This design was run with modified .lib files in place of the original ASAP7 PDK's. Gate delays, capacitances and power were changed (see the excerpt below), so these are not the results of the original ASAP7. The PDK's .lef, .gds and wire RC files are unchanged.

### src/rtl/axi_pkg.sv
// Shared AXI4 constants and the write-adapter FSM state type.
// The instruction-fetch read adapter imports the same constants.
package axi_pkg;
  localparam logic [1:0] AXI_BURST_INCR = 2'b01;
  localparam logic [2:0] AXI_SIZE_4B    = 3'b010;
  localparam logic [1:0] AXI_RESP_OKAY  = 2'b00;
  localparam logic [3:0] AXI_CACHE_BUF  = 4'b0011;

  typedef enum logic [1:0] {
    WR_IDLE = 2'd0,
    WR_XFER = 2'd1,
    WR_RESP = 2'd2,
    WR_ACK  = 2'd3
  } wr_state_e;
endpackage

### src/rtl/dmem_axi_write.sv
// Data-side store adapter: turns one CPU data-membus write into a single-beat
// AXI4 write (AW/W/B). One write is in flight at a time.
// Ports:
//   ACLK, ARESETN         clock, async active-low reset
//   dram_base             DRAM base added to the core address at acceptance
//   mem_*                 core request side (valid/ready, addr, wen, wdata,
//                         wstrb) and the one-cycle completion pulse mem_rvalid
//   M_AXI_AW*/W*/B*       AXI4 write master channels
//   err                   sticky: illegal request or bad B response
//   busy                  FSM not idle
module dmem_axi_write
  import axi_pkg::*;
#(
  parameter int AXI_ID_W   = 1,
  parameter int AXI_ADDR_W = 32,
  parameter int AXI_DATA_W = 32,  // only 32 is supported
  parameter int AXI_ID     = 0
) (
  input  logic                    ACLK,
  input  logic                    ARESETN,
  input  logic [31:0]             dram_base,
  input  logic                    mem_valid,
  output logic                    mem_ready,
  input  logic [31:0]             mem_addr,
  input  logic                    mem_wen,
  input  logic [31:0]             mem_wdata,
  input  logic [3:0]              mem_wstrb,
  output logic                    mem_rvalid,
  output logic [AXI_ID_W-1:0]     M_AXI_AWID,
  output logic [AXI_ADDR_W-1:0]   M_AXI_AWADDR,
  output logic [7:0]              M_AXI_AWLEN,
  output logic [2:0]              M_AXI_AWSIZE,
  output logic [1:0]              M_AXI_AWBURST,
  output logic [1:0]              M_AXI_AWLOCK,
  output logic [3:0]              M_AXI_AWCACHE,
  output logic [2:0]              M_AXI_AWPROT,
  output logic [3:0]              M_AXI_AWQOS,
  output logic                    M_AXI_AWVALID,
  input  logic                    M_AXI_AWREADY,
  output logic [AXI_DATA_W-1:0]   M_AXI_WDATA,
  output logic [AXI_DATA_W/8-1:0] M_AXI_WSTRB,
  output logic                    M_AXI_WLAST,
  output logic                    M_AXI_WVALID,
  input  logic                    M_AXI_WREADY,
  input  logic [AXI_ID_W-1:0]     M_AXI_BID,
  input  logic [1:0]              M_AXI_BRESP,
  input  logic                    M_AXI_BVALID,
  output logic                    M_AXI_BREADY,
  output logic                    err,
  output logic                    busy
);

  localparam logic [AXI_ID_W-1:0] ID_C = AXI_ID_W'(AXI_ID);

  wr_state_e                 state_q, state_d;
  logic                      aw_done_q, aw_done_d;
  logic                      w_done_q, w_done_d;
  logic [AXI_ADDR_W-1:0]     addr_q, addr_d;
  logic [AXI_DATA_W-1:0]     wdata_q, wdata_d;
  logic [AXI_DATA_W/8-1:0]   wstrb_q, wstrb_d;
  logic                      err_q, err_d;

  logic [31:0]               addr_sum;
  logic [AXI_ADDR_W-1:0]     addr_xl;
  logic                      aw_hs, w_hs;

  // 32-bit add wraps modulo 2^32, then fits to the AXI address width.
  assign addr_sum = dram_base + mem_addr;
  if (AXI_ADDR_W > 32) begin : g_zext
    assign addr_xl = {{(AXI_ADDR_W-32){1'b0}}, addr_sum};
  end else if (AXI_ADDR_W == 32) begin : g_same
    assign addr_xl = addr_sum;
  end else begin : g_trunc
    assign addr_xl = addr_sum[AXI_ADDR_W-1:0];
  end

  assign aw_hs = M_AXI_AWVALID & M_AXI_AWREADY;
  assign w_hs  = M_AXI_WVALID  & M_AXI_WREADY;

  // State and datapath registers. Async reset drops every valid at once,
  // abandoning any in-flight write (interconnect resets with us).
  always_ff @(posedge ACLK or negedge ARESETN) begin
    if (!ARESETN) begin
      state_q   <= WR_IDLE;
      aw_done_q <= 1'b0;
      w_done_q  <= 1'b0;
      addr_q    <= '0;
      wdata_q   <= '0;
      wstrb_q   <= '0;
      err_q     <= 1'b0;
    end else begin
      state_q   <= state_d;
      aw_done_q <= aw_done_d;
      w_done_q  <= w_done_d;
      addr_q    <= addr_d;
      wdata_q   <= wdata_d;
      wstrb_q   <= wstrb_d;
      err_q     <= err_d;
    end
  end

  // Next state.
  always_comb begin
    state_d   = state_q;
    aw_done_d = aw_done_q;
    w_done_d  = w_done_q;
    addr_d    = addr_q;
    wdata_d   = wdata_q;
    wstrb_d   = wstrb_q;
    err_d     = err_q;
    unique case (state_q)
      WR_IDLE: begin
        if (mem_valid) begin
          addr_d    = addr_xl;
          wdata_d   = mem_wdata;
          wstrb_d   = mem_wstrb;
          aw_done_d = 1'b0;
          w_done_d  = 1'b0;
          if (!mem_wen) begin
            err_d   = 1'b1;
            state_d = WR_ACK;
          end else if (mem_wstrb == 4'b0000) begin
            state_d = WR_ACK;       // empty store: complete without a bus cycle
          end else begin
            state_d = WR_XFER;
          end
        end
      end
      WR_XFER: begin
        // AW and W complete independently; leave once both have.
        aw_done_d = aw_done_q | aw_hs;
        w_done_d  = w_done_q  | w_hs;
        if (aw_done_d && w_done_d) state_d = WR_RESP;
      end
      WR_RESP: begin
        if (M_AXI_BVALID) begin
          if (M_AXI_BRESP != AXI_RESP_OKAY || M_AXI_BID != ID_C) err_d = 1'b1;
          state_d = WR_ACK;
        end
      end
      WR_ACK:  state_d = WR_IDLE;
      default: state_d = WR_IDLE;
    endcase
  end

  // Outputs: all decoded from registers only, never from READY inputs.
  always_comb begin
    mem_ready     = (state_q == WR_IDLE);
    mem_rvalid    = (state_q == WR_ACK);
    busy          = (state_q != WR_IDLE);
    err           = err_q;
    M_AXI_AWVALID = (state_q == WR_XFER) && !aw_done_q;
    M_AXI_WVALID  = (state_q == WR_XFER) && !w_done_q;
    M_AXI_WLAST   = M_AXI_WVALID;
    M_AXI_BREADY  = (state_q == WR_RESP);
    M_AXI_AWADDR  = addr_q;
    M_AXI_AWADDR[1:0] = 2'b00;  // word-aligned; byte lanes come from WSTRB
    M_AXI_WDATA   = wdata_q;
    M_AXI_WSTRB   = wstrb_q;
    M_AXI_AWID    = ID_C;
    M_AXI_AWLEN   = 8'd0;
    M_AXI_AWSIZE  = AXI_SIZE_4B;
    M_AXI_AWBURST = AXI_BURST_INCR;
    M_AXI_AWLOCK  = 2'b00;
    M_AXI_AWCACHE = AXI_CACHE_BUF;
    M_AXI_AWPROT  = 3'b000;
    M_AXI_AWQOS   = 4'b0000;
  end

endmodule

### config.mk
export PLATFORM = asap7
export DESIGN_NAME = dmem_axi_write
export DESIGN_NICKNAME = d
export VERILOG_FILES = /design/src/rtl/axi_pkg.sv /design/src/rtl/dmem_axi_write.sv
export SDC_FILE = /design/constraint.sdc
export NUM_CORES = 1
export LEC_CHECK = 0
export ABC_AREA = 0
export BUFFER_PORTS_ARGS = -buffer_cell BUFx4_ASAP7_75t_R
export CORE_MARGIN = 1
export CORE_UTILIZATION = 53
export CORNER = TC
export DETAILED_ROUTE_END_ITERATION = 8
export GPL_ROUTABILITY_DRIVEN = 1
export GPL_TIMING_DRIVEN = 0
export PLACE_DENSITY = 0.93
export SLEW_MARGIN = 0
export SYNTH_ARGS = -nofsm -noshare
export SYNTH_HDL_FRONTEND = slang
export SYNTH_SLANG_ARGS = --single-unit
export TC_NLDM_LIB_FILES = /design/modified/asap7sc7p5t_AO_RVT_TT_nldm_211120.lib /design/modified/asap7sc7p5t_INVBUF_RVT_TT_nldm_220122.lib /design/modified/asap7sc7p5t_OA_RVT_TT_nldm_211120.lib /design/modified/asap7sc7p5t_SIMPLE_RVT_TT_nldm_211120.lib /design/modified/asap7sc7p5t_SEQ_RVT_TT_nldm_220123.lib
### constraint.sdc
# times in ps, capacitances in fF
create_clock -name ACLK -period 410 [get_ports ACLK]
set_input_delay 82 -clock ACLK [delete_from_list [all_inputs] [get_ports ACLK]]
set_output_delay 82 -clock ACLK [all_outputs]
set_load 2 [all_outputs]
### asap7_excerpts/config.mk
# Some lines of asap7/config.mk
# A value set with ?= is a default, which the design's own settings replace.
export DONT_USE_CELLS          = *x1p*_ASAP7* *xp*_ASAP7*
export DONT_USE_CELLS          += SDF* ICG*
export MIN_ROUTING_LAYER       ?= M2
export MIN_CLK_ROUTING_LAYER   ?= M4
export MAX_ROUTING_LAYER       ?= M7
### asap7_excerpts/tech.lef
# Some lines of asap7/lef/asap7_tech_1x_201209.lef
LAYER M2
  TYPE ROUTING ;
  DIRECTION HORIZONTAL ;
  WIDTH 0.018 ;
  PITCH 0.045 0.036 ;
END M2
LAYER M3
  TYPE ROUTING ;
  DIRECTION VERTICAL ;
  PITCH 0.036 ;
  WIDTH 0.018 ;
END M3
LAYER M4
  TYPE ROUTING ;
  DIRECTION HORIZONTAL ;
  PITCH 0.048 ;
  WIDTH 0.024 ;
END M4
LAYER M5
  TYPE ROUTING ;
  DIRECTION VERTICAL ;
  PITCH 0.048 ;
  WIDTH 0.024 ;
END M5
LAYER M6
  TYPE ROUTING ;
  DIRECTION HORIZONTAL ;
  PITCH 0.064 ;
  WIDTH 0.032 ;
END M6
LAYER M7
  TYPE ROUTING ;
  DIRECTION VERTICAL ;
  PITCH 0.064 ;
  WIDTH 0.032 ;
  TYPE ROUTING ;
  DIRECTION VERTICAL ;
END M7
# Some lines of asap7/lef/asap7sc7p5t_28_R_1x_220121a.lef
SITE asap7sc7p5t
  CLASS CORE ;
  SIZE 0.054 BY 0.270 ;
END asap7sc7p5t
### asap7_excerpts/setRC.tcl
# Some lines of asap7/setRC.tcl
# kohm/um and fF/um, for estimates until the routed wires are extracted.
set_layer_rc -layer M2 -resistance 4.62311E-02 -capacitance 1.84542E-01
set_layer_rc -layer M3 -resistance 3.63251E-02 -capacitance 1.53955E-01
set_layer_rc -layer M4 -resistance 2.03083E-02 -capacitance 1.89434E-01
set_layer_rc -layer M5 -resistance 1.93005E-02 -capacitance 1.71593E-01
set_layer_rc -layer M6 -resistance 1.18619E-02 -capacitance 1.76146E-01
set_layer_rc -layer M7 -resistance 1.25311E-02 -capacitance 1.47030E-01
set_wire_rc -signal -resistance 3.23151E-02 -capacitance 1.73323E-01
set_wire_rc -clock -resistance 5.13971E-02 -capacitance 1.44549E-01
### asap7_excerpts/modified/cells.lib
/* modified .lib (not the original values) */
/* Excerpt of the modified library that the flow read. It holds, for a selection of cell families,
   the type with the most instances after synthesis of run 1. It also covers part of the worst setup
   path after synthesis of run 1. Delay tables are given for some arcs of that path, cut to the rows
   and columns near its slews and loads. Where several tables fit an arc's edges, the slowest sets
   its delay; tables that set no delay on this path are left out. The other tables are samples, cut
   to their first index points. All files have the units and conditions of the first. Everything
   else is left out. */
/* /design/modified/asap7sc7p5t_AO_RVT_TT_nldm_211120.lib (modified) */
library (asap7sc7p5t_AO_RVT_TT_nldm_211120) {
  delay_model : table_lookup;
  capacitive_load_unit (1,ff);
  leakage_power_unit : "1pW";
  time_unit : "1ps";
  voltage_unit : "1V";
  input_threshold_pct_fall : 50;
  input_threshold_pct_rise : 50;
  nom_voltage : 0.7;
  output_threshold_pct_fall : 50;
  output_threshold_pct_rise : 50;
  slew_lower_threshold_pct_fall : 10;
  slew_lower_threshold_pct_rise : 10;
  slew_upper_threshold_pct_fall : 90;
  slew_upper_threshold_pct_rise : 90;
  lu_table_template (delay_template_7x7_x1) {
    variable_1 : input_net_transition;
    variable_2 : total_output_net_capacitance;
  }
  power_lut_template (power_template_7x7_x1) {
    variable_1 : input_transition_time;
    variable_2 : total_output_net_capacitance;
  }
  cell (AO211x2_ASAP7_75t_R) {
    area : 0.23328;
    pin (Y) {
      direction : output;
      function : "(A1 * A2) + (B) + (C)";
      timing () {
        related_pin : "B";
        timing_sense : positive_unate;
        timing_type : combinational;
        when : "(A1 * !A2 * !C)";
        cell_fall (delay_template_7x7_x1) {
          index_1 ("5, 10, 20, 40");
          index_2 ("1.44, 2.88, 5.76");
          values ( \
            "19.1653, 21.9627, 26.6065", \
            "20.2043, 23.0119, 27.6571", \
            "22.2271, 25.0262, 29.6766", \
            "25.7463, 28.6006, 33.3428" \
          );
        }
      }
    }
    pin (A1) {
      direction : input;
      capacitance : 0.913699;
    }
    pin (A2) {
      direction : input;
      capacitance : 0.860914;
    }
    pin (B) {
      direction : input;
      capacitance : 0.828335;
    }
    pin (C) {
      direction : input;
      capacitance : 0.868468;
    }
  }
  cell (AO21x1_ASAP7_75t_R) {
    area : 0.08748;
    leakage_power () {
      value : 122.546;
    }
    pin (Y) {
      direction : output;
      function : "(A1 * A2) + (B)";
      internal_power () {
        related_pin : "B";
        when : "(!A1 * !A2)";
        rise_power (power_template_7x7_x1) {
          index_1 ("5, 10");
          index_2 ("0.72, 1.44");
          values ( \
            "0.191026, 0.198688", \
            "0.183164, 0.190393" \
          );
        }
      }
    }
    pin (A1) {
      direction : input;
      capacitance : 0.561585;
    }
    pin (A2) {
      direction : input;
      capacitance : 0.57572;
    }
    pin (B) {
      direction : input;
      capacitance : 0.576444;
    }
  }
}
/* /design/modified/asap7sc7p5t_INVBUF_RVT_TT_nldm_220122.lib (modified) */
library (asap7sc7p5t_INVBUF_RVT_TT_nldm_211120) {
  lu_table_template (delay_template_7x7_x1) {
    variable_1 : input_net_transition;
    variable_2 : total_output_net_capacitance;
  }
  cell (BUFx2_ASAP7_75t_R) {
    area : 0.0729;
    leakage_power () {
      value : 84.5841;
    }
    pin (Y) {
      direction : output;
      function : "A";
    }
    pin (A) {
      direction : input;
      capacitance : 0.502222;
    }
  }
  cell (BUFx6f_ASAP7_75t_R) {
    area : 0.1458;
    pin (Y) {
      direction : output;
      function : "A";
      timing () {
        related_pin : "A";
        timing_sense : positive_unate;
        timing_type : combinational;
        cell_fall (delay_template_7x7_x1) {
          index_1 ("5, 10, 20");
          index_2 ("2.88, 5.76");
          values ( \
            "18.8684, 21.5441", \
            "21.0461, 23.7241", \
            "25.2999, 27.9399" \
          );
        }
      }
    }
    pin (A) {
      direction : input;
      capacitance : 1.1307;
    }
  }
  cell (INVx1_ASAP7_75t_R) {
    area : 0.04374;
    leakage_power () {
      value : 35.8112;
    }
    pin (Y) {
      direction : output;
      function : "!A";
      timing () {
        related_pin : "A";
        timing_sense : negative_unate;
        timing_type : combinational;
        cell_rise (delay_template_7x7_x1) {
          index_1 ("5, 10, 20");
          index_2 ("0.72, 1.44, 2.88");
          values ( \
            "4.42058, 6.2984, 9.96832", \
            "5.56759, 7.43418, 11.0803", \
            "7.41965, 9.7719, 13.5453" \
          );
        }
      }
    }
    pin (A) {
      direction : input;
      capacitance : 0.638526;
    }
  }
}
/* /design/modified/asap7sc7p5t_OA_RVT_TT_nldm_211120.lib (modified) */
library (asap7sc7p5t_OA_RVT_TT_nldm_211120) {
  lu_table_template (delay_template_7x7_x1) {
    variable_1 : input_net_transition;
    variable_2 : total_output_net_capacitance;
  }
  cell (OA211x2_ASAP7_75t_R) {
    area : 0.11664;
    pin (Y) {
      direction : output;
      function : "(A1 * B * C) + (A2 * B * C)";
      timing () {
        related_pin : "C";
        timing_sense : positive_unate;
        timing_type : combinational;
        when : "(A1 * A2 * B)";
        cell_fall (delay_template_7x7_x1) {
          index_1 ("10, 20");
          index_2 ("1.44, 2.88");
          values ( \
            "44.8316, 49.5626", \
            "48.8406, 53.5666" \
          );
        }
      }
    }
    pin (A1) {
      direction : input;
      capacitance : 0.468568;
    }
    pin (A2) {
      direction : input;
      capacitance : 0.496232;
    }
    pin (B) {
      direction : input;
      capacitance : 0.37806;
    }
    pin (C) {
      direction : input;
      capacitance : 0.388276;
    }
  }
  cell (OA21x2_ASAP7_75t_R) {
    area : 0.10206;
    leakage_power () {
      value : 119.141;
    }
    pin (Y) {
      direction : output;
      function : "(A1 * B) + (A2 * B)";
    }
    pin (A1) {
      direction : input;
      capacitance : 0.532497;
    }
    pin (A2) {
      direction : input;
      capacitance : 0.561495;
    }
    pin (B) {
      direction : input;
      capacitance : 0.549748;
    }
  }
}
/* /design/modified/asap7sc7p5t_SIMPLE_RVT_TT_nldm_211120.lib (modified) */
library (asap7sc7p5t_SIMPLE_RVT_TT_nldm_211120) {
  lu_table_template (delay_template_7x7_x1) {
    variable_1 : input_net_transition;
    variable_2 : total_output_net_capacitance;
  }
  power_lut_template (power_template_7x7_x1) {
    variable_1 : input_transition_time;
    variable_2 : total_output_net_capacitance;
  }
  cell (AND2x2_ASAP7_75t_R) {
    area : 0.08748;
    leakage_power () {
      value : 110.842;
    }
    pin (Y) {
      direction : output;
      function : "(A * B)";
      internal_power () {
        related_pin : "B";
        rise_power (power_template_7x7_x1) {
          index_1 ("5, 10");
          index_2 ("1.44, 2.88");
          values ( \
            "0.229377, 0.239761", \
            "0.224947, 0.235217" \
          );
        }
      }
    }
    pin (A) {
      direction : input;
      capacitance : 0.449493;
    }
    pin (B) {
      direction : input;
      capacitance : 0.489479;
    }
  }
  cell (AND4x1_ASAP7_75t_R) {
    area : 0.10206;
    pin (Y) {
      direction : output;
      function : "(A * B * C * D)";
      timing () {
        related_pin : "D";
        timing_sense : positive_unate;
        timing_type : combinational;
        cell_fall (delay_template_7x7_x1) {
          index_1 ("20, 40");
          index_2 ("0.72, 1.44");
          values ( \
            "26.1311, 29.4458", \
            "33.3697, 36.8148" \
          );
        }
      }
    }
    pin (A) {
      direction : input;
      capacitance : 0.552997;
    }
    pin (B) {
      direction : input;
      capacitance : 0.513845;
    }
    pin (C) {
      direction : input;
      capacitance : 0.510853;
    }
    pin (D) {
      direction : input;
      capacitance : 0.528034;
    }
  }
  cell (AND5x1_ASAP7_75t_R) {
    area : 0.11664;
    pin (Y) {
      direction : output;
      function : "(A * B * C * D * E)";
      timing () {
        related_pin : "E";
        timing_sense : positive_unate;
        timing_type : combinational;
        cell_fall (delay_template_7x7_x1) {
          index_1 ("10, 20, 40");
          index_2 ("5.76, 11.52, 23.04");
          values ( \
            "50.4735, 73.5577, 119.281", \
            "55.0509, 78.1367, 123.867", \
            "63.5557, 86.6505, 132.36" \
          );
        }
      }
    }
    pin (A) {
      direction : input;
      capacitance : 0.479372;
    }
    pin (B) {
      direction : input;
      capacitance : 0.434926;
    }
    pin (C) {
      direction : input;
      capacitance : 0.434063;
    }
    pin (D) {
      direction : input;
      capacitance : 0.435401;
    }
    pin (E) {
      direction : input;
      capacitance : 0.469672;
    }
  }
  cell (MAJx2_ASAP7_75t_R) {
    area : 0.13122;
    leakage_power () {
      value : 161.246;
    }
    pin (Y) {
      direction : output;
      function : "(A * B) + (A * C) + (B * C)";
      timing () {
        related_pin : "A";
        timing_sense : positive_unate;
        timing_type : combinational;
        cell_rise (delay_template_7x7_x1) {
          index_1 ("5, 10");
          index_2 ("1.44, 2.88, 5.76");
          values ( \
            "13.9562, 16.4326, 20.6375", \
            "14.9062, 17.3777, 21.5824" \
          );
        }
      }
    }
    pin (A) {
      direction : input;
      capacitance : 0.639451;
    }
    pin (B) {
      direction : input;
      capacitance : 1.20665;
    }
    pin (C) {
      direction : input;
      capacitance : 1.02614;
    }
  }
  cell (NAND2x1_ASAP7_75t_R) {
    area : 0.08748;
    leakage_power () {
      value : 86.6737;
    }
    pin (Y) {
      direction : output;
      function : "(!A) + (!B)";
      timing () {
        related_pin : "A";
        timing_sense : negative_unate;
        timing_type : combinational;
        cell_rise (delay_template_7x7_x1) {
          index_1 ("5, 10, 20");
          index_2 ("0.72, 1.44, 2.88");
          values ( \
            "7.78283, 10.006, 14.3421", \
            "9.06937, 11.3655, 15.6871", \
            "11.813, 14.0659, 18.4411" \
          );
        }
      }
    }
    pin (A) {
      direction : input;
      capacitance : 1.02979;
    }
    pin (B) {
      direction : input;
      capacitance : 1.02994;
    }
  }
  cell (NOR2x1_ASAP7_75t_R) {
    area : 0.08748;
    leakage_power () {
      value : 71.3946;
    }
    pin (Y) {
      direction : output;
      function : "(!A * !B)";
      timing () {
        related_pin : "A";
        timing_sense : negative_unate;
        timing_type : combinational;
        cell_rise (delay_template_7x7_x1) {
          index_1 ("5, 10, 20");
          index_2 ("0.72, 1.44");
          values ( \
            "11.7751, 15.3347", \
            "13.6828, 17.2705", \
            "16.7116, 20.7038" \
          );
        }
      }
    }
    pin (A) {
      direction : input;
      capacitance : 0.941278;
    }
    pin (B) {
      direction : input;
      capacitance : 0.956149;
    }
  }
  cell (OR2x2_ASAP7_75t_R) {
    area : 0.08748;
    leakage_power () {
      value : 148.684;
    }
    pin (Y) {
      direction : output;
      function : "(A) + (B)";
    }
    pin (A) {
      direction : input;
      capacitance : 0.60806;
    }
    pin (B) {
      direction : input;
      capacitance : 0.624917;
    }
  }
  cell (OR4x1_ASAP7_75t_R) {
    area : 0.10206;
    pin (Y) {
      direction : output;
      function : "(A) + (B) + (C) + (D)";
      timing () {
        related_pin : "D";
        timing_sense : positive_unate;
        timing_type : combinational;
        cell_fall (delay_template_7x7_x1) {
          index_1 ("10, 20");
          index_2 ("0.72, 1.44, 2.88");
          values ( \
            "38.4383, 42.5777, 49.3075", \
            "40.34, 44.5007, 51.2298" \
          );
        }
      }
    }
    pin (A) {
      direction : input;
      capacitance : 0.71541;
    }
    pin (B) {
      direction : input;
      capacitance : 0.662226;
    }
    pin (C) {
      direction : input;
      capacitance : 0.657332;
    }
    pin (D) {
      direction : input;
      capacitance : 0.680678;
    }
  }
  cell (TIEHIx1_ASAP7_75t_R) {
    area : 0.04374;
    leakage_power () {
      value : 1.17496;
    }
    pin (H) {
      direction : output;
      function : "1";
    }
  }
  cell (XOR2x1_ASAP7_75t_R) {
    area : 0.17496;
    pin (Y) {
      direction : output;
      function : "(A * !B) + (!A * B)";
      timing () {
        related_pin : "B";
        timing_sense : positive_unate;
        timing_type : combinational;
        when : "!A";
        cell_fall (delay_template_7x7_x1) {
          index_1 ("10, 20");
          index_2 ("2.88, 5.76, 11.52");
          values ( \
            "33.9857, 40.68, 52.371", \
            "37.8191, 44.3649, 56.1366" \
          );
        }
      }
    }
    pin (A) {
      direction : input;
      capacitance : 1.73166;
    }
    pin (B) {
      direction : input;
      capacitance : 1.73574;
    }
  }
  cell (XOR2x2_ASAP7_75t_R) {
    area : 0.16038;
    leakage_power () {
      value : 203.401;
    }
    pin (Y) {
      direction : output;
      function : "(A * !B) + (!A * B)";
    }
    pin (A) {
      direction : input;
      capacitance : 1.04975;
    }
    pin (B) {
      direction : input;
      capacitance : 1.10812;
    }
  }
}
/* /design/modified/asap7sc7p5t_SEQ_RVT_TT_nldm_220123.lib (modified) */
library (asap7sc7p5t_SEQ_RVT_TT_nldm_220123) {
  lu_table_template (delay_template_7x7) {
    variable_1 : input_net_transition;
    variable_2 : total_output_net_capacitance;
  }
  power_lut_template (passive_power_template_7x1) {
    variable_1 : input_transition_time;
  }
  cell (DFFASRHQNx1_ASAP7_75t_R) {
    area : 0.37908;
    leakage_power () {
      value : 386.664;
    }
    pin (QN) {
      direction : output;
      function : "IQN";
      timing () {
        related_pin : "CLK";
        timing_sense : non_unate;
        timing_type : rising_edge;
        cell_rise (delay_template_7x7) {
          index_1 ("5, 10");
          index_2 ("0.72, 1.44");
          values ( \
            "32.823, 36.1425", \
            "33.9268, 37.2452" \
          );
        }
      }
    }
    pin (CLK) {
      direction : input;
      capacitance : 0.439754;
      internal_power () {
        when : "(!D * !RESETN * !SETN * !QN)";
        rise_power (passive_power_template_7x1) {
          index_1 ("5, 10, 20");
          values ( \
            "0.283035, 0.279954, 0.274782" \
          );
        }
      }
    }
    pin (D) {
      direction : input;
      capacitance : 0.533595;
    }
    pin (RESETN) {
      direction : input;
      capacitance : 0.7028;
    }
    pin (SETN) {
      direction : input;
      capacitance : 1.02548;
    }
    ff (IQN,IQNN) {
      clear : "!SETN";
      clocked_on : "CLK";
      next_state : "!D";
      preset : "!RESETN";
    }
  }
}
# results with the modified .lib
# Word level (Yosys, flattened, before mapping)
# Cells that the tools add are included.
[totals]
output_inout_bits = 103
rom_bits = 0
mem_bits_rw = 0
input_bits = 110
mem_count = 0
reg_bits = 73
latchBits = 0
[op_classes]
bitwise_logic = 4
add_sub_neg = 1
mul = 0
n_mux = 14
n_eq_ne = 8
magnitude_cmp = 0
shifts = 0
n_reduce_logical = 16
n_div = 0
[ops]
columns = ["operator", "n"]
rows = [
  ["32-bit adder", 1],
  ["2-bit 2-to-1 mux", 5],
  ["2-bit inequality test, second input constant", 4],
  ["2-bit case mux with 4 select lines", 1],
  ["2-bit nonzero test", 4],
  ["1-bit case mux with 2 select lines", 3],
  ["1-bit 2-to-1 mux", 5],
  ["5-bit AND reduction", 1],
  ["2-bit == test, second input constant", 2],
  ["4-bit zero test", 1],
  ["2-bit AND reduction", 2],
  ["1-bit logical AND", 3],
  ["3-bit AND reduction", 1],
  ["1-bit AND", 2],
  ["2-bit by 1-bit == test with 1-bit output, second input constant", 1],
  ["1-bit zero test", 2],
  ["2-bit zero test", 1],
  ["2-bit by 1-bit inequality test with 1-bit output, second input constant", 1],
  ["1-bit OR", 2],
  ["1-bit logical OR", 1],
]

# Longest topological paths before layout
# Gate-level depths: netlist of run 1.
[logic_depth]
ltp_word = 7
ltp_mapped = 9

# Least setup slack after synthesis of run 1
# OpenSTA, ideal clock, no wires.
[synth_timing]
kind = "input -> register"
from = "input port mem_addr[8]"
to = "register addr_q[27]"
setup_slack_ps = 21.7
n_path_buf = 2
cell_stages = 9
arrival_time_ps = 383.3
cell_sequence = "BUFx6f > XOR2x1 > AND4x1 > AO211x2 > OA211x2 > AND5x1 > OR4x1 > OA211x2 > BUFx6f"
[synth_via]
elab_chain_len = 1
[synth_lines]
columns = ["element", "line_no", "rtl"]
rows = [
  ["start, declared", "dmem_axi_write.sv:24", "input logic [31:0] mem_addr,"],
  ["32-bit adder", "dmem_axi_write.sv:68", "assign addr_sum = dram_base + mem_addr;"],
  ["end signal, assigned", "dmem_axi_write.sv:95", "addr_q <= addr_d;"],
  ["end, declared", "dmem_axi_write.sv:58", "logic [AXI_ADDR_W-1:0] addr_q, addr_d;"],
]
# Every way passes these cells.
# A chain may end at the register's enable or synchronous reset.

# Worst setup path in the final report of run 1
[layout_timing]
from = "register state_q[0]"
to = "register addr_q[7]"
[layout_via]
elab_chain_len = 2
[layout_lines]
columns = ["element", "line_no", "rtl"]
rows = [
  ["start, declared", "dmem_axi_write.sv:55", "wr_state_e state_q, state_d;"],
  ["start signal, assigned", "dmem_axi_write.sv:92", "state_q <= state_d;"],
  ["2-bit zero test", "dmem_axi_write.sv:111", "unique case (state_q)"],
  ["2-bit AND reduction (no line)", "--", ""],
]
# Every way passes these cells.

# Use of the excerpt's cells after synthesis of run 1
[synth_cell_usage]
columns = ["cell_type", "n", "total_area_um2"]
rows = [
  ["AND2x2", 107, 9.360],
  ["AO21x1", 80, 6.998],
  ["INVx1", 78, 3.412],
  ["DFFASRHQNx1", 71, 26.915],
  ["BUFx2", 51, 3.718],
  ["XOR2x2", 36, 5.774],
  ["OA21x2", 30, 3.062],
  ["OR2x2", 28, 2.449],
  ["MAJx2", 23, 3.018],
  ["OA211x2", 18, 2.100],
  ["NOR2x1", 11, 0.962],
  ["NAND2x1", 10, 0.875],
  ["AND4x1", 8, 0.816],
  ["OR4x1", 7, 0.714],
  ["AO211x2", 5, 1.166],
  ["BUFx6f", 3, 0.437],
  ["AND5x1", 2, 0.233],
  ["XOR2x1", 1, 0.175],
  ["TIEHIx1", 1, 0.044],
  ["types not in the excerpt (20)", 88, 12.087],
  ["all cells", 658, 84.316],
]

# Cell delays on the worst setup path before layout of run 1
# OpenSTA, ideal clock, no wires.
[synth_launch]
kind = "input -> register"
input_arrival_ps = 82.0
[synth_path_arcs]
columns = ["cell_type", "arc", "edges", "input_slew_ps", "fanout", "load_cap_fF", "cell_delay_ps", "out_arrival_ps"]
rows = [
  ["BUFx6f", "A->Y", "fall->fall", 0.0, 6, 5.16, 18.8, 100.8],
  ["XOR2x1", "B->Y", "fall->fall", 12.6, 7, 4.07, 37.7, 138.5],
  ["AND4x1", "D->Y", "fall->fall", 36.3, 2, 1.35, 35.0, 173.5],
  ["AO211x2", "B->Y", "fall->fall", 16.0, 1, 0.37, 19.3, 192.9],
  ["OA211x2", "B->Y", "fall->fall", 5.8, 5, 2.96, 45.9, 238.8],
  ["AND5x1", "E->Y", "fall->fall", 24.1, 2, 1.60, 40.1, 278.9],
  ["OR4x1", "D->Y", "fall->fall", 18.4, 1, 0.38, 38.1, 317.0],
  ["OA211x2", "C->Y", "fall->fall", 11.8, 1, 1.13, 44.6, 361.5],
  ["BUFx6f", "A->Y", "fall->fall", 16.9, 1, 0.53, 21.8, 383.3],
]
[synth_path_end]
arrival_time_ps = 383.3
t_required_ps = 405.0
setup_slack_ps = 21.7

# results with the modified .lib
==> summary.md, run 1 <==
| Metric | Value |
|---|---|
| Worst min path class | reg -> reg |
| Commonest non-fill, non-tap cell in the layout | BUFx4 |
| Max_slew headroom | 31.8% |
| Post-Syn Area per Cell | 0.128 um^2 |
| Async SR Flop Fraction | 100% |
| Detailed Route Iter0 Violations | 148 |
| Leak | 73.1 nW |
| Post-Layout Cell Count | 1043 |
| Max IR drop VDD | 0.00323 V |
| Vias in the first global route | 6399 |
| # setup viols final | 0 |
| Netlist Area Pre-Place | 84.3 um^2 |
| Post-CTS resize count | 0 |
| Setup Buffers After CTS | 0 |
| Final Skew | 4.62 ps |
| Pre-antenna DRT Iters | 4 |
| Post-synth top area share | 31.9% |
| DRT Wirelength | 1.88 mm |
| Final count of hold timing violations | 0 |
| Final Max Tran Viols | 0 |
| Max Clk Rate | 2750 MHz |
| I/O pins | 213 |
| Worst slew pin tran | 218 ps |
| Die height | 14.6 um |
| Synth warn | 1 |
| First-pass GRT wire length | 2.99 mm |
| Clk sinks | 71 |
| GRT Util Overall | 10.8% |
| Layout cell share with drive strength beyond 1 | 54.7% |
| Top Usage Layer GRT | M2 |
| M2 wire length | 637 um |
| FP Rows | 46 |
| M4 Use GR | 3.35% |
| Synth-to-Final Area Change | 31.7% |
| M3 usage | 21.7% |
| Starting Density | 54.0% |
| Max Buffers Root-to-Sink | 2 |
| Dpl cells | 1028 |
| CTS Root Cell | BUFx4 |
| Cell variety after synth | 39 |
| Diode count | 0 |
| Detail Route Antenna Nets | 0 |
| Die area | 214 um^2 |
| DR WL M4 | 242 um |
| Cells after Synth | 658 |
| CTS tree | done |
| Clk slew on worst S/H paths | 26 ps |
| Worst Path Required | 472 ps |
| Startpoint class of the critical path | flop |
| Unrepaired setup endpoints after global routing | no |
| GRT overflow | 0 |
| Avg WL per Cell | 1.80 um |
| WS Path Type | reg -> reg |
| Overall power | 1.41 mW |
| Via density | 6.57 |
| Pwr per Cell Area | 12700 nW/um^2 |
| DP Wirelength | 1.60 mm |
| Critical path arrival | 425 ps |
| CORE AREA | 156 um^2 |
| Yosys top cell by area | DFFASRHQNx1 |
| NumNets Final | 1057 |
| # Max-Cap Violations | 0 |
| Status | finished, final reports clean |
| DR WL M3 | 894 um |
| Synth area leaders | DFFASRHQNx1, AND2x2, AO21x1 |
| Crit path time final | 364 ps |
| Largest net degree at the start of global routing | 72 |
| Residual DRC count | 0 |
| Total CTS buffers | 9 |
| Cts hold-fix bufs | 0 |
| H-tree Lvls | 3 |
| CP endpoint kind | flop |
| Critical path fanouts, max | 10 |
| Final Cycle Share | 88.7% |
| Seq/Total Area, Yosys | 31.9% |
| Top_reg_cell synth | DFFASRHQNx1 |
| DR vias | 6850 |
| Worst-skew pair later-pin latency | 74 ps |
| Most frequent cells in the layout | BUFx4, AND2x2, AO21x1, INVx1, TIEHIx1 |
| #FFs+latches synth | 71 |
| GR Layer Usage M2 | 23.8% |
| Die X | 14.6 um |
| Placer congestion estimate | 0.568 |
| IO Port Bufs | 180 |
==> stage by stage <==
stage	utilization, %	area (um^2)	hold WS (ps)	setup slack [ps]	setup TNS (ps)
after detailed placement	70.2	110	40.3	-10.5	-28.3
after global routing	71.0	111	41.9	37.0	0
final	71.0	111	39.3	46.2	0
after global placement	70.2	110	39.6	-8.99	-24.1
after floorplan	-	88.6	37.6	21.7	0
after CTS	71.0	111	39.8	49.8	0
==> metal layers <==
layer | share of wire (%) | vias up
M1 | - | 2660
M2 | 34 | 3532
M3 | 48 | 528
M4 | 13 | 128
M5 | 5.4 | 2
M6 | 0.053 | 0
M7 | 0 | -
==> final cells by class <==
type,count,area (um^2)
multi-input cells,452,49.7
flip-flops and latches,71,26.9
fillers,824,45.2
repair buffers,180,18.4
inverters,78,3.41
plain buffers,55,4.24
tie cells,100,4.37
clock inverters,4,0.262
clock buffers,11,1.11
well taps,92,2.68
==> power breakdown <==
part,internal [mW],switching [mW],total [mW]
logic,0.569,0.320,0.889
clock network,0.0613,0.0660,0.127
registers,0.362,0.0326,0.395
total,0.992,0.419,1.41
==> path summary, 6_finish.rpt <==
check	from	endpoint	slack, ps	cells past startpoint
max in group asynchronous	ARESETN	M_AXI_WDATA[5]$_DFFE_PN0P_	301	1
max	state_q[0]$_DFFE_PN0P_	addr_q[7]$_DFFE_PN0P_	46	6
min	aw_done_q$_DFFE_PN0P_	aw_done_q$_DFFE_PN0P_	39	1
min reg2reg	aw_done_q$_DFFE_PN0P_	aw_done_q$_DFFE_PN0P_	39	1
min in group asynchronous	ARESETN	M_AXI_WDATA[25]$_DFFE_PN0P_	50	1
max reg2reg	state_q[0]$_DFFE_PN0P_	addr_q[7]$_DFFE_PN0P_	46	6
==> registers in the layout (all words and copies together), names as in the netlist <==
signal,cells
M_AXI_WSTRB,4
state_q,2
addr_q,30
M_AXI_WDATA,32
w_done_q,1
err,1
aw_done_q,1
==> worst max-delay path, cell delays in order (launching register included) <==
cell and delay (ps):
DFFASRHQNx1 36, BUFx2 37, AND3x1 66, BUFx2 59, BUFx2 53, BUFx2 56
OA21x2 37
==> cells by family (layout without fill, tap and decap cells) <==
logic type | count (synthesis) | in the layout | share of synthesized area [%]
fa+ha+maj | 23 | 23 | 3.58
buf+inv | 133 | 328 | 9.08
xor+xnor | 50 | 50 | 9.53
other cells | 2 | 100 | 0.104
compound gates | 178 | 178 | 23.9
simple gates | 201 | 201 | 21.9
flops | 71 | 71 | 31.9
==> synth_stat cells, types with 2 or more instances <==
cell type and n:
AND4x2 2, BUFx2 51, OA211x2 18, OR2x2 28, AND4x1 8, AND3x1 17
OAI21x1 7, NOR2x1 11, OA31x2 5, BUFx6f 3, AND2x2 107, NAND3x1 2
AOI21x1 6, XNOR2x2 13, DFFASRHQNx1 71, AOI221x1 4, AO21x1 80, AND5x1 2
AO32x1 3, AO22x1 4, AO211x2 5, OR4x1 7, NOR3x1 5, INVx1 78
OA21x2 30, NAND2x1 10, AO221x1 11, XOR2x2 36, MAJx2 23, OR3x1 2
Power figures use the tool's default switching activity.
==> run 2, diff against run 1 <==
Settings changed: PLACE_DENSITY 0.93 to 0.92.
# results with the modified .lib
==> summary.md, run 2 (synthesis results as in run 1) <==
| Metric | Value |
|---|---|
| Status | finished, final reports clean |
| CTS tree | done |
| Layout cell share with drive strength beyond 1 | 54.7% |
| Max Clk Rate | 2790 MHz |
| WS Path Type | reg -> reg |
| Final Max Tran Viols | 0 |
| Placer congestion estimate | 0.586 |
| DP Wirelength | 1.60 mm |
| CP endpoint kind | flop |
| IO Port Bufs | 180 |
| Max Buffers Root-to-Sink | 2 |
| GRT Util Overall | 10.7% |
| Setup Buffers After CTS | 0 |
| Max reg flops | 32 |
| Clk sinks | 71 |
| # Max-Cap Violations | 0 |
| NumNets Final | 1057 |
| WHS Endpoint | w_done_q$_DFFE_PN0P_ |
| R2R Setup Slk | 52 ps |
| Via density | 6.49 |
| Detail Route Antenna Nets | 0 |
| DR vias | 6766 |
| Largest net degree at the start of global routing | 72 |
| Max IR drop VDD | 0.00347 V |
| DRT Wirelength | 1.87 mm |
| Commonest non-fill, non-tap cell in the layout | BUFx4 |
| FP Rows | 46 |
| Total CTS buffers | 9 |
| Avg WL per Cell | 1.79 um |
| First-pass GRT wire length | 2.97 mm |
| Worst hold stages | 1 |
| Max_slew headroom | 39.9% |
| H-tree Lvls | 3 |
| CORE AREA | 156 um^2 |
| R2r endpoint | addr_q[12]$_DFFE_PN0P_ |
| Final Cycle Share | 87.3% |
| Die height | 14.6 um |
| CTS Root Cell | BUFx4 |
| Diode count | 0 |
| Crit path time final | 358 ps |
| Overall power | 1.41 mW |
| Worst-skew pair later-pin latency | 73 ps |
| Die area | 214 um^2 |
| Starting Density | 54.0% |
| Detailed Route Iter0 Violations | 158 |
| Critical path arrival | 419 ps |
| Worst Path Required | 471 ps |
| # setup viols final | 0 |
| Unrepaired setup endpoints after global routing | no |
| Hold Crit Start | w_done_q$_DFFE_PN0P_ |
| Die X | 14.6 um |
| Cts hold-fix bufs | 0 |
| Pre-antenna DRT Iters | 3 |
| Final setup TNS | 0 ps |
| Residual DRC count | 0 |
| Synth-to-Final Area Change | 31.7% |
| Critical path fanouts, max | 10 |
| Post-CTS resize count | 0 |
| Vias in the first global route | 6337 |
| Leak | 73.0 nW |
| Pwr per Cell Area | 12700 nW/um^2 |
| I/O pins | 213 |
| GRT overflow | 0 |
| Most frequent cells in the layout | BUFx4, AND2x2, AO21x1, INVx1, TIEHIx1 |
| Final count of hold timing violations | 0 |
| Worst slew pin tran | 192 ps |
| Worst min path class | reg -> reg |
| Startpoint class of the critical path | flop |
| Final Skew | 4.48 ps |
| Clk slew on worst S/H paths | 24 ps |
| Worst R2R Start | state_q[0]$_DFFE_PN0P_ |
| Worst reg-to-reg path cell count | 6 |
==> run 2: cell count changes in the layout (fill, tap and decap cells not counted), sizes merged <==
cell,previous run,this run
BUF,246,249
INV,82,79
==> run 2: worst max path at each step <==
stage | startpoint | endpoint | slack [ps] | cells after the start
floorplan | mem_addr[8] | addr_q[27]$_DFFE_PN0P_ | 22 | 9
global placement | dram_base[8] | addr_q[27]$_DFFE_PN0P_ | -9 | 9
detailed placement | dram_base[8] | addr_q[27]$_DFFE_PN0P_ | -10 | 9
CTS | state_q[0]$_DFFE_PN0P_ | addr_q[12]$_DFFE_PN0P_ | 52 | 6
global route | state_q[0]$_DFFE_PN0P_ | addr_q[7]$_DFFE_PN0P_ | 40 | 6
finish | state_q[0]$_DFFE_PN0P_ | addr_q[12]$_DFFE_PN0P_ | 52 | 6
==> run 2: layer usage <==
metal	global-route usage [%]	wire length, um	vias to the layer above
M1	-	-	2660
M2	23.7	651	3521
M3	21.4	895	470
M4	3.42	233	115
M5	3.57	88	0
M6	0	0	0
M7	0	0	-
==> run 2: worst max-delay path, cell delays in order (launching register included) <==
cell	delay, ps
DFFASRHQNx1	36
BUFx2	37
AND3x1	65
BUFx2	59
BUFx2	53
BUFx2	55
OA21x2	37
==> run 2: metrics by stage <==
step | cells | hold WS (ps) | utilization, % | setup slack (ps) | cell area (um^2)
floorplan | 756 | 37.6 | - | 21.7 | 88.6
global placement | 1028 | 39.0 | 70.2 | -9.02 | 110
detailed placement | 1028 | 40.1 | 70.2 | -9.57 | 110
CTS | 1043 | 39.7 | 71.1 | 51.9 | 111
global route | 1043 | 40.7 | 71.1 | 39.8 | 111
finish | 1043 | 39.3 | 71.1 | 52.1 | 111
==> run 2: area by class of cell <==
cell class,instances,area (um^2)
clock inverters,1,0.0583
well taps,92,2.68
clock buffers,14,1.33
multi-input cells,452,49.7
plain buffers,55,4.24
repair buffers,180,18.4
fillers,809,45.2
flip-flops and latches,71,26.9
tie cells,100,4.37
inverters,78,3.41
==> run 2: report_power, final <==
group | leakage [nW] | internal, mW | switching (mW)
Clock | 0.956 | 0.0676 | 0.0630
Combinational | 55.3 | 0.569 | 0.319
Sequential | 16.8 | 0.362 | 0.0333
==> run 3, diff against run 2 <==
Settings changed: BUFFER_PORTS_ARGS -buffer_cell BUFx4_ASAP7_75t_R to default, CELL_PAD_IN_SITES_DETAIL_PLACEMENT from default to 1, CELL_PAD_IN_SITES_GLOBAL_PLACEMENT from default to 1, CORE_UTILIZATION 53 to 49, DONT_BUFFER_PORTS from default to 1, SKIP_LAST_GASP from default to 1.
# results with the modified .lib
==> summary.md, run 3 (synthesis results as in run 1) <==
| Metric | Value |
|---|---|
| Max IR drop VDD | 0.00253 V |
| GRT Util Overall | 10.7% |
| Setup Buffers After CTS | 0 |
| DR WL M4 | 262 um |
| Multi-input gate area | 49.7 um^2 |
| Dpl cells | 852 |
| Final Instance Area | 93.0 um^2 |
| Layout cell share with drive strength beyond 1 | 44.2% |
| Placer congestion estimate | 0.576 |
| CP endpoint kind | flop |
| IO Port Bufs | 0 |
| GRT overflow | 0 |
| Worst Path Buf+Inv | 4 |
| Clk sinks | 71 |
| Register area | 26.9 um^2 |
| First-pass GRT wire length | 3.11 mm |
| Worst-skew pair later-pin latency | 72 ps |
| FP Rows | 48 |
| Die height | 15.1 um |
| Setup ws final | 45.3 ps |
| Die area | 229 um^2 |
| Total CTS buffers | 9 |
| H-tree Lvls | 3 |
| Residual DRC count | 0 |
| Final Max Tran Viols | 0 |
| Worst Path Required | 472 ps |
| Pre-antenna DRT Iters | 3 |
| Worst min path class | in -> reg |
| Synth-to-Final Area Change | 10.3% |
| I/O pins | 213 |
| Critical path arrival | 426 ps |
| Vias in the first global route | 6066 |
| Most frequent CP cell | BUFx2 |
| Ordered list of cells on the worst path | BUFx2 -> AND3x1 -> BUFx2 -> BUFx2 -> BUFx2 -> OA21x2 |
| Avg WL per Cell | 2.32 um |
| Setup Slack @ Placement | 2.41 ps |
| DP Wirelength | 1.71 mm |
| Via density | 7.11 |
| Diode count | 0 |
| DRT Wirelength | 2.01 mm |
| Switching power | 0.386 mW |
| Crit path time final | 365 ps |
| Max Buffers Root-to-Sink | 2 |
| Leak | 59.1 nW |
| Net Sw Frac | 32.7% |
| Crit-path leading delay family | buffers and inverters |
| Startpoint class of the critical path | flop |
| DR vias | 6172 |
| Critical path fanouts, max | 10 |
| Most frequent cells in the layout | AND2x2, AO21x1, INVx1, TIEHIx1, DFFASRHQNx1 |
| CTS tree | done |
| CORE AREA | 169 um^2 |
| # Max-Cap Violations | 0 |
| CTS Root Cell | BUFx4 |
| Unrepaired setup endpoints after global routing | no |
| Overall power | 1.18 mW |
| Pwr per Cell Area | 12700 nW/um^2 |
| Final Cycle Share | 89.0% |
| Worst slew pin tran | 120 ps |
| Largest net degree at the start of global routing | 72 |
| DR WL M3 | 976 um |
| Clk slew on worst S/H paths | 24 ps |
| Post-DP Area | 91.4 um^2 |
| Sequential power share | 33.6% |
| Starting Density | 49.8% |
| NumNets Final | 878 |
| Fillers | 1276 |
| Max Clk Rate | 2740 MHz |
| Clock power frac | 11.0% |
| Final Skew | 3.21 ps |
| Final setup TNS | 0 ps |
| Max reg flops | 32 |
| Final core utilization | 54.9% |
| Max_slew headroom | 62.4% |
| Critical path's slowest cell | AND3x1 |
| Combinational Power Share | 55.3% |
| M2 wire length | 668 um |
| Worst hold slack | 24.5 ps |
| WS Path Type | reg -> reg |
| # setup viols final | 0 |
| Detailed Route Iter0 Violations | 172 |
| Detail Route Antenna Nets | 0 |
| Post-Layout Cell Count | 868 |
| Final count of hold timing violations | 0 |
| Commonest non-fill, non-tap cell in the layout | AND2x2 |
| Power Internal | 0.793 mW |
| Cts hold-fix bufs | 1 |
| Status | finished, final reports clean |
| Die X | 15.1 um |
| Max stage delay on crit path | 66 ps |
-- run 3: worst paths after layout --
path	startpoint	to	slack, ps	cells past startpoint
worst max register to register	state_q[0]$_DFFE_PN0P_	addr_q[7]$_DFFE_PN0P_	45	6
worst min register to register	w_done_q$_DFFE_PN0P_	w_done_q$_DFFE_PN0P_	40	1
worst min-delay path	mem_valid	state_q[1]$_DFFE_PN0P_	24	3
worst max-delay path	state_q[0]$_DFFE_PN0P_	addr_q[7]$_DFFE_PN0P_	45	6
min in group asynchronous	ARESETN	M_AXI_WDATA[9]$_DFFE_PN0P_	35	1
max in group asynchronous	ARESETN	addr_q[26]$_DFFE_PN0P_	339	1
-- run 3: area by class of cell --
| cell class | instances | area share, % |
|---|---|---|
| Tie cell | 100 | 4.71 |
| Multi-Input combinational cell | 452 | 53.4 |
| Buffer | 55 | 4.56 |
| Tap cell | 96 | 3.01 |
| Timing Repair Buffer | 1 | 0.188 |
| Sequential cell | 71 | 29.0 |
| Inverter | 78 | 3.67 |
| Clock buffer | 14 | 1.43 |
| Clock inverter | 1 | 0.0627 |
-- run 3: worst min-delay path: stages --
cell and delay [ps]:
INVx1 3, AO21x1 14, AOI21x1 7
-- run 3: power by group through the flow --
stage	Sequential, mW	Combinational [mW]	Clock (mW)
floorplan	0.398	0.588	0
global placement	0.402	0.639	0
detailed placement	0.404	0.649	0
CTS	0.397	0.655	0.132
global route	0.402	0.680	0.139
finish	0.396	0.653	0.130
-- run 3: per-layer routing --
layer / vias up / track usage (%) / share of wire, %
M2: 3294 / 21.7 / 33
M1: 2301 / - / -
M7: - / 0 / 0
M4: 111 / 4.76 / 13
M6: 0 / 0 / 0
M5: 0 / 3.32 / 5.3
M3: 466 / 22.2 / 48
